$ cat src/rtl/cmp_sched.sv
// Round-robin arbiter that time-shares one branch comparator between NUM_REQ requesters.
// One request is in flight at a time: IDLE (grant/accept) -> CMP (sample result) -> RESP (hand back).
module cmp_sched #(
  parameter int NUM_REQ = 2,
  parameter int ID_W    = 1
) (
  input  logic                      clk,
  input  logic                      rst,
  input  logic [NUM_REQ-1:0]        req_valid,
  output logic [NUM_REQ-1:0]        req_ready,
  input  logic [32*NUM_REQ-1:0]     req_rs1_d,
  input  logic [32*NUM_REQ-1:0]     req_rs2_d,
  input  logic [3*NUM_REQ-1:0]      req_op,
  output logic [31:0]               cmp_rs1_d,
  output logic [31:0]               cmp_rs2_d,
  output logic [2:0]                cmp_op,
  input  logic                      cmp_b,
  output logic                      rsp_valid,
  input  logic                      rsp_ready,
  output logic [ID_W-1:0]           rsp_id,
  output logic                      rsp_b,
  output logic                      rsp_err
);

  localparam int DATA_W = 32;
  localparam int OP_W   = 3;
  localparam logic [ID_W:0] NUM_REQ_W = (ID_W+1)'(NUM_REQ);

  localparam logic [1:0] S_IDLE = 2'd0;
  localparam logic [1:0] S_CMP  = 2'd1;
  localparam logic [1:0] S_RESP = 2'd2;

  logic [1:0]        state;
  logic [ID_W-1:0]   ptr;
  logic              grant_vld;
  logic [ID_W-1:0]   grant;
  logic [ID_W-1:0]   cand;
  logic [DATA_W-1:0] sel_rs1;
  logic [DATA_W-1:0] sel_rs2;
  logic [OP_W-1:0]   sel_op;
  logic              accept;

  function automatic logic op_legal(input logic [OP_W-1:0] op);
    return (op <= 3'd5);
  endfunction

  // Sum of two ids is below 2*NUM_REQ, so a single conditional subtract wraps it.
  function automatic logic [ID_W-1:0] wrap_id(input logic [ID_W:0] v);
    logic [ID_W:0] r;
    r = v;
    if (r >= NUM_REQ_W) r = r - NUM_REQ_W;
    return r[ID_W-1:0];
  endfunction

  always_comb begin
    grant_vld = 1'b0;
    grant     = '0;
    cand      = '0;
    for (int k = 0; k < NUM_REQ; k++) begin
      cand = wrap_id({1'b0, ptr} + (ID_W+1)'(k));
      if (!grant_vld && req_valid[cand]) begin
        grant_vld = 1'b1;
        grant     = cand;
      end
    end
    sel_rs1 = req_rs1_d[DATA_W*grant +: DATA_W];
    sel_rs2 = req_rs2_d[DATA_W*grant +: DATA_W];
    sel_op  = req_op[OP_W*grant +: OP_W];
  end

  always_comb begin
    req_ready = '0;
    if (!rst && (state == S_IDLE) && grant_vld) req_ready[grant] = 1'b1;
  end

  assign accept = (state == S_IDLE) && grant_vld;

  // Stage boundary: operands registered toward cmp, result captured one cycle later.
  always_ff @(posedge clk) begin
    if (rst) begin
      state     <= S_IDLE;
      ptr       <= '0;
      cmp_rs1_d <= '0;
      cmp_rs2_d <= '0;
      cmp_op    <= '0;
      rsp_valid <= 1'b0;
      rsp_id    <= '0;
      rsp_b     <= 1'b0;
      rsp_err   <= 1'b0;
    end else begin
      case (state)
        S_IDLE: begin
          if (accept) begin
            cmp_rs1_d <= sel_rs1;
            cmp_rs2_d <= sel_rs2;
            cmp_op    <= sel_op;
            rsp_id    <= grant;
            state     <= S_CMP;
          end
        end
        S_CMP: begin
          rsp_b     <= op_legal(cmp_op) ? cmp_b : 1'b0;
          rsp_err   <= !op_legal(cmp_op);
          rsp_valid <= 1'b1;
          state     <= S_RESP;
        end
        S_RESP: begin
          if (rsp_ready) begin
            rsp_valid <= 1'b0;
            ptr       <= wrap_id({1'b0, rsp_id} + 1'b1);
            state     <= S_IDLE;
          end
        end
        default: state <= S_IDLE;
      endcase
    end
  end

endmodule

$ cat config.mk
export PLATFORM = asap7
export DESIGN_NAME = cmp_sched
export DESIGN_NICKNAME = d
export VERILOG_FILES = /design/src/rtl/cmp_sched.sv
export SDC_FILE = /design/constraint.sdc
export NUM_CORES = 1
export LEC_CHECK = 0
export BUFFER_PORTS_ARGS = -buffer_cell BUFx3_ASAP7_75t_R
export CORE_MARGIN = 1
export CORE_UTILIZATION = 38
export CORNER = WC
export DETAILED_ROUTE_END_ITERATION = 16
export GPL_ROUTABILITY_DRIVEN = 0
export PLACE_DENSITY = 0.71
export SLEW_MARGIN = 15
export SYNTH_ARGS = -nofsm -noshare
export SYNTH_HDL_FRONTEND = slang
export SYNTH_SLANG_ARGS = --single-unit
export TNS_END_PERCENT = 50
$ cat constraint.sdc
# times in ps, capacitances in fF
create_clock -name clk -period 500 [get_ports clk]
set_clock_uncertainty 15 [all_clocks]
set_input_delay 125 -clock clk [delete_from_list [all_inputs] [get_ports clk]]
set_output_delay 125 -clock clk [all_outputs]
set_load 0.5 [all_outputs]
==> metrics, run 1 <==
Yosys cell types=27; die width=13.0 um; Synth async-reset ratio=0; worst-skew pair later-pin latency=91 ps; Clock Pin Slew Worst Setup and Hold Paths=33 ps; CTS H-tree lvls=3; IO Count=213; area delta synth->final=43.9%; global routing usage on M4=0.0507; global-route wire length before repair=1870 um; Slew Viols, Final=0; DRC Markers=0; Reg2Reg Setup Slack=96 ps; final setup fails=0; vias in the first global route=3836; Syn. warnings=1; Antenna Violating Nets Remaining=0; setup tns final=0 ps; Max clock buf depth=2; Max Clock Freq=2100 MHz; worst-path maximum fanout=3; Hold Path Depth=2; Worst Path Class, Setup=flop to primary output; Max VDD drop=3.03 mV; Num CTS Buffers=9; GR Util M2=0.198; unrepaired setup endpoints after global routing=false; Placeable Area=118 um2; Hold/Removal Path Class=input pin to flop; Hold Path End=state[1]; Worst Path Required=360 ps; Final WS setup=24.8 ps; Root Driver=BUFx4; CTS sink cnt=74; status=finished clean; GRT Overall Usage=0.0885; CP arrival=335 ps; Worst R2R Path Depth=5; n_diodes=0; Post-Place Setup Slack=48.8 ps; crit path from=ptr; Syn Inst Count=311; Yosys reg bits=74; RR Startpoint=ptr; Leakage=0.888 uW; WL per Instance=2.09 um; final core occ=0.558; Post-Syn Area=45.7 um2; period utilization=0.950; Synthesized Nets=451; CP Capture Type=primary output; maxcap violations=0; Finished Layout Cells=600; RR Endpoint=cmp_rs1_d[9]; # resized after CTS=0; dpl cells=585; postcts setup bufs=0; share of cells above drive strength 1=0.638; cts hold-fix bufs=0; drt first pass iters=4; CTS tree=built; pwr dens=5100 nW/um2; Vert. Die Dim=13.0 um; Final min period=475 ps; Seq/Total Area, Yosys=0.472; prevailing post-synth register cell=DFFHQNx1; Top Usage Layer GRT=M2; initial drt markers=105; Hold Vio Cnt, Final=0; Nets=656; Initial Util=0.388; HPWL Detailed=976 um; Syn Area/Cell=0.147 um2; # rows=40; Vias=3929; hold wc startpoint=rst; worst slew pin tran=135 ps; relative slew slack=0.579; GRT M3 Usage=0.145; global route overflow=0; largest net degree at the start of global routing=46; Startpoint Class=flop; I/O Buffers=212; Total Wirelength=1250 um; Die Area=168 um2; routed vias/inst=6.55
[cell type report]
cell class                 instances  area, um2
clock inverter                     1      0.102
clock buffer                      14       1.46
sequential                        74       21.6
tap                               80       2.33
timing repair buffer             221       19.3
multi-input combinational        133       17.6
fill                             618       52.0
inverter                          77       3.40
[through the flow]
stage | total power, uW | instance area, um2 | hold WS (ps)
2_1_floorplan | 215 | 45.7 | 66.8
3_3_place_gp | 255 | 64.2 | 73.3
3_5_place_dp | 256 | 64.2 | 73.2
4_1_cts | 338 | 65.8 | 31.2
5_1_grt | 346 | 65.8 | 28.5
6_report | 335 | 65.8 | 35.1
[sequential cells by signal, indices dropped and copies added, names as in the netlist]
| name | flops |
|---|---|
| rsp_err | 1 |
| cmp_rs2_d | 32 |
| cmp_rs1_d | 32 |
| rsp_b | 1 |
| state | 2 |
| rsp_id | 1 |
| cmp_op | 3 |
| rsp_valid | 1 |
| ptr | 1 |
[Yosys cell counts, types with 2 or more instances]
master | instances | area, um2
AND4x1 | 2 | 0.204
NAND2x1 | 2 | 0.175
INVx1 | 76 | 3.32
AO21x1 | 24 | 2.10
BUFx2 | 14 | 1.02
AO22x2 | 20 | 2.92
OA21x2 | 23 | 2.35
AO222x2 | 45 | 7.87
BUFx6f | 2 | 0.292
AO22x1 | 3 | 0.394
DFFHQNx1 | 74 | 21.6
OA211x2 | 2 | 0.233
BUFx3 | 2 | 0.175
BUFx12f | 4 | 1.05
OR3x1 | 2 | 0.175
BUFx4f | 5 | 0.583
[metal layers]
metal,wire length [um],part of all wire,up-vias
M1,-,-,1533
M2,455,0.36,1954
M3,478,0.38,331
M4,220,0.18,111
M5,97,0.078,0
M6,0,0,0
M7,0,0,-
[power breakdown]
group | internal, uW | total, uW | switching (uW)
sequential | 158 | 163 | 4.57
combinational | 54.9 | 86.9 | 31.3
clock | 40.2 | 85.5 | 45.3
total | 253 | 335 | 81.1
[worst max path at each step]
| stage | end | cells after the start |
|---|---|---|
| 6_report | req_ready[1] | 4 |
| 3_3_place_gp | cmp_rs1_d[22] | 6 |
| 4_1_cts | req_ready[1] | 4 |
| 5_1_grt | req_ready[1] | 4 |
| 2_1_floorplan | req_ready[1] | 5 |
| 3_5_place_dp | cmp_rs1_d[3] | 6 |
[placed cells by master, fill, tap and decap left out]
cell	count
BUFx5	1
NOR2x1	1
OR2x2	1
AND4x1	2
BUFx2	8
AND2x2	1
AOI211x1	1
DFFHQNx1	74
AND3x1	1
AO222x2	45
AND4x2	1
BUFx3	215
AOI21x1	1
AO21x1	24
INVx1	76
BUFx4f	1
NAND2x1	2
OR3x1	2
AO22x2	20
INVx3	1
NOR2x2	1
AND2x4	1
AO22x1	3
BUFx4	9
AO221x1	1
OA21x2	23
INVx5	1
BUFx10	1
OA211x2	2
[kinds of logic after synthesis]
family / count (synthesis) / synth area share
flip-flops: 74 / 0.472
buffers and inverters: 104 / 0.143
AND/OR/NAND/NOR: 13 / 0.0287
AO/OA/AOI/OAI: 120 / 0.357
[worst max-delay path, stage by stage (launching register included)]
cell and delay (ps):
DFFHQNx1 97, AND2x4 44, NOR2x2 14, AND4x2 58
BUFx3 31
Note: power is estimated with default switching activity, not from simulation.
==> run 2: changes to the inputs <==
- clock period: 500 -> 526 ps (I/O delays scaled with it)
==> metrics, run 2 (synthesized netlist as in run 1, its figures left out) <==
postcts setup bufs=0; most frequent cells in the layout=214 x BUFx3, 76 x INVx1, 74 x DFFHQNx1, 45 x AO222x2, 24 x AO21x1; status=finished clean; # fillers=646; CTS H-tree lvls=3; Max Clock Freq=2100 MHz; GRT Overall Usage=0.0882; Root Driver=BUFx4; Worst Path Required=380 ps; drt first pass iters=4; Die Area=168 um2; Comb pwr share=0.246; most common cell after layout, fill and taps aside=BUFx3; Clk pwr share=0.293; CP Capture Type=primary output; Nets=656; global route overflow=0; Leakage=0.898 uW; routed vias/inst=6.56; Startpoint Class=flop; area delta synth->final=44.8%; Placeable Area=118 um2; Antenna Violating Nets Remaining=0; dpl cells=585; worst-path maximum fanout=3; Reg power frac=0.461; Total Wirelength=1250 um; CTS tree=built; share of cells above drive strength 1=0.638; HPWL Detailed=965 um; Hold/Removal Path Class=input pin to flop; Hold Vio Cnt, Final=0; P_sw=76.8 uW; Max VDD drop=2.35 mV; Worst Path Class, Setup=flop to primary output; global-route wire length before repair=1880 um; relative slew slack=0.580; M2 Routed Length=463 um; # resized after CTS=0; Pwr Total=336 uW; Sequential Area=21.6 um2; area occupied by multi-input gates=17.6 um2; vias in the first global route=3823; WL per Instance=2.08 um; Initial Util=0.388; Vias=3934; final setup fails=0; WL M3=487 um; pwr dens=5080 nW/um2; CP arrival=331 ps; Num CTS Buffers=9; Max clock buf depth=2; initial drt markers=77; n_diodes=0; setup tns final=0 ps; biggest regs=cmp_rs1_d x32, cmp_rs2_d x32, cmp_op x3; DR top layer=M5; M4 WL=197 um; Clock Pin Slew Worst Setup and Hold Paths=32 ps; CTS sink cnt=74; Sw Ratio=0.229; worst-skew pair later-pin latency=88 ps; die width=13.0 um; worst slew pin tran=134 ps; I/O Buffers=212; Slew Viols, Final=0; # rows=40; unrepaired setup endpoints after global routing=false; Pint=258 uW; Final min period=477 ps; cts hold-fix bufs=0; IO Count=213; largest net degree at the start of global routing=47; period utilization=0.907; DRC Markers=0; maxcap violations=0; Finished Layout Cells=600; Vert. Die Dim=13.0 um
## run 2: worst max-delay path, stage by stage (launching register included)
cell and delay (ps):
DFFHQNx1 98, AND2x4 45, NOR2x2 15, AND4x2 56, BUFx3 29
## run 2: layout make-up
type / instances / area share
sequential: 74 / 0.326
timing repair buffer: 221 / 0.291
inverter: 77 / 0.0513
tap: 80 / 0.0353
multi-input combinational: 133 / 0.266
clock buffer: 15 / 0.0300
## run 2: worst paths after layout
path	cells past startpoint	startpoint	to	slack (ps)
worst max register to register	5	ptr	cmp_rs1_d[20]	135
worst max-delay path	4	ptr	req_ready[1]	49
worst min register to register	1	rsp_err	rsp_err	73
worst min-delay path	2	rst	state[1]	44
## run 2: metrics by stage
step / area, um2 / setup slack, ps / hold WS (ps) / utilization
global placement: 64.2 / 75.8 / 72.9 / 0.545
floorplan: 45.7 / 77.1 / 66.8 / -
CTS: 66.2 / 43.6 / 41.4 / 0.562
finish: 66.2 / 48.8 / 44.5 / 0.562
detailed placement: 64.2 / 69.6 / 73.2 / 0.545
global route: 66.2 / 33.5 / 38.6 / 0.562
## run 2: per-layer routing
metal | GRT usage | vias up
M5 | 0.0492 | 0
M1 | - | 1533
M7 | 0 | -
M2 | 0.200 | 1965
M3 | 0.144 | 332
M6 | 0 | 0
M4 | 0.0486 | 104
## run 2: power groups by stage
stage	Combinational [uW]	Clock, uW	Sequential, uW
floorplan	45.1	0	159
global placement	82.4	0	160
detailed placement	83.1	0	160
CTS	83.5	99.8	155
global route	87.0	104	155
finish	82.7	98.3	155
==> run 3: changes to the inputs <==
--- a/constraint.sdc
+++ b/constraint.sdc
@@ -5,2 +5,2 @@
 set_output_delay 131.5 -clock clk [all_outputs]
-set_load 0.5 [all_outputs]
+set_load 1 [all_outputs]
==> metrics, run 3 (synthesized netlist as in run 1, its figures left out) <==
# resized after CTS=0; Antenna Violating Nets Remaining=0; Worst R2R Path Depth=5; routed vias/inst=6.60; unrepaired setup endpoints after global routing=false; placed cell areas=64.2 um2; worst slew pin tran=138 ps; setup tns final=0 ps; Hold/Removal Path Class=input pin to flop; global-route wire length before repair=1880 um; WL per Instance=2.05 um; Nets=656; # fillers=603; CTS H-tree lvls=3; Pwr Total=312 uW; area delta synth->final=43.4%; Clock Pin Slew Worst Setup and Hold Paths=31 ps; vias in the first global route=3867; Leakage=0.883 uW; CP arrival=332 ps; M4 WL=209 um; most common cell after layout, fill and taps aside=BUFx3; Root Driver=BUFx4; Startpoint Class=flop; I/O Buffers=212; HPWL Detailed=964 um; Hold Path Depth=2; Max VDD drop=2.31 mV; Hold Vio Cnt, Final=0; worst-path maximum fanout=3; Slew Viols, Final=0; Worst Path Required=380 ps; pwr dens=4760 nW/um2; # rows=40; IO Count=213; CTS sink cnt=74; Max Clock Freq=2090 MHz; Final min period=479 ps; M2 Routed Length=436 um; Total Wirelength=1230 um; biggest regs=cmp_rs1_d x32, cmp_rs2_d x32, cmp_op x3; Final Instance Area=65.5 um2; n_diodes=0; WL M3=492 um; max incr delay on CP=99 ps; postcts setup bufs=0; DRC Markers=0; Placeable Area=118 um2; status=finished clean; largest net degree at the start of global routing=47; period utilization=0.911; relative slew slack=0.570; GRT Overall Usage=0.0880; worst-skew pair later-pin latency=87 ps; Max clock buf depth=2; Num CTS Buffers=9; crit path cell chain=AND2x4 -> NOR2x2 -> AND4x2 -> BUFx3; drt first pass iters=4; die width=13.0 um; most frequent cells in the layout=214 x BUFx3, 76 x INVx1, 74 x DFFHQNx1, 45 x AO222x2, 24 x AO21x1; Worst Path Class, Setup=flop to primary output; global route overflow=0; Die Area=168 um2; share of cells above drive strength 1=0.638; cts hold-fix bufs=0; Initial Util=0.388; Vias=3951; initial drt markers=75; CTS tree=built; maxcap violations=0; final setup fails=0; CP Capture Type=primary output; critical path's slowest cell=DFFHQNx1; Vert. Die Dim=13.0 um
## run 3: final timing paths
kind | from | end | slack (ps)
worst max-delay path | ptr | req_ready[1] | 47
worst min-delay path | rst | state[1] | 45
worst max register to register | ptr | cmp_rs1_d[7] | 134
worst min register to register | rsp_err | rsp_err | 74
## run 3: metrics by stage
| stage | instances | util | hold slack [ps] | worst slack (ps) |
|---|---|---|---|---|
| 2_1_floorplan | 311 | - | 66.8 | 76.7 |
| 3_3_place_gp | 585 | 0.545 | 73.0 | 75.7 |
| 3_5_place_dp | 585 | 0.545 | 74.3 | 72.0 |
| 4_1_cts | 599 | 0.556 | 41.8 | 42.6 |
| 5_1_grt | 599 | 0.556 | 39.3 | 31.1 |
| 6_report | 599 | 0.556 | 45.2 | 47.1 |
## run 3: where the power goes
group	switching, uW	total [uW]	internal (uW)
registers	4.34	155	150
logic	32.3	85.3	52.3
clock network	39.2	71.7	32.5
total	75.9	312	235
## run 3: worst max-delay path, delay by kind of cell (launching register included)
kind | cells | cell delay (ps)
simple gates | 3 | 115
buf+inv | 1 | 30
flops | 1 | 99
## run 3: area by class of cell
class                           count  area (um2)  share of cell area
Timing Repair Buffer              221        19.3               0.294
Tap cell                           80        2.33              0.0356
Inverter                           77        3.40              0.0518
Multi-Input combinational cell    133        17.6               0.269
Sequential cell                    74        21.6               0.329
Clock buffer                       14        1.33              0.0202
## run 3: per-layer routing
layer,share of wire,global-route usage
M7,0,0
M6,0,0
M5,0.073,0.0413
M4,0.17,0.0495
M3,0.40,0.147
M2,0.36,0.202
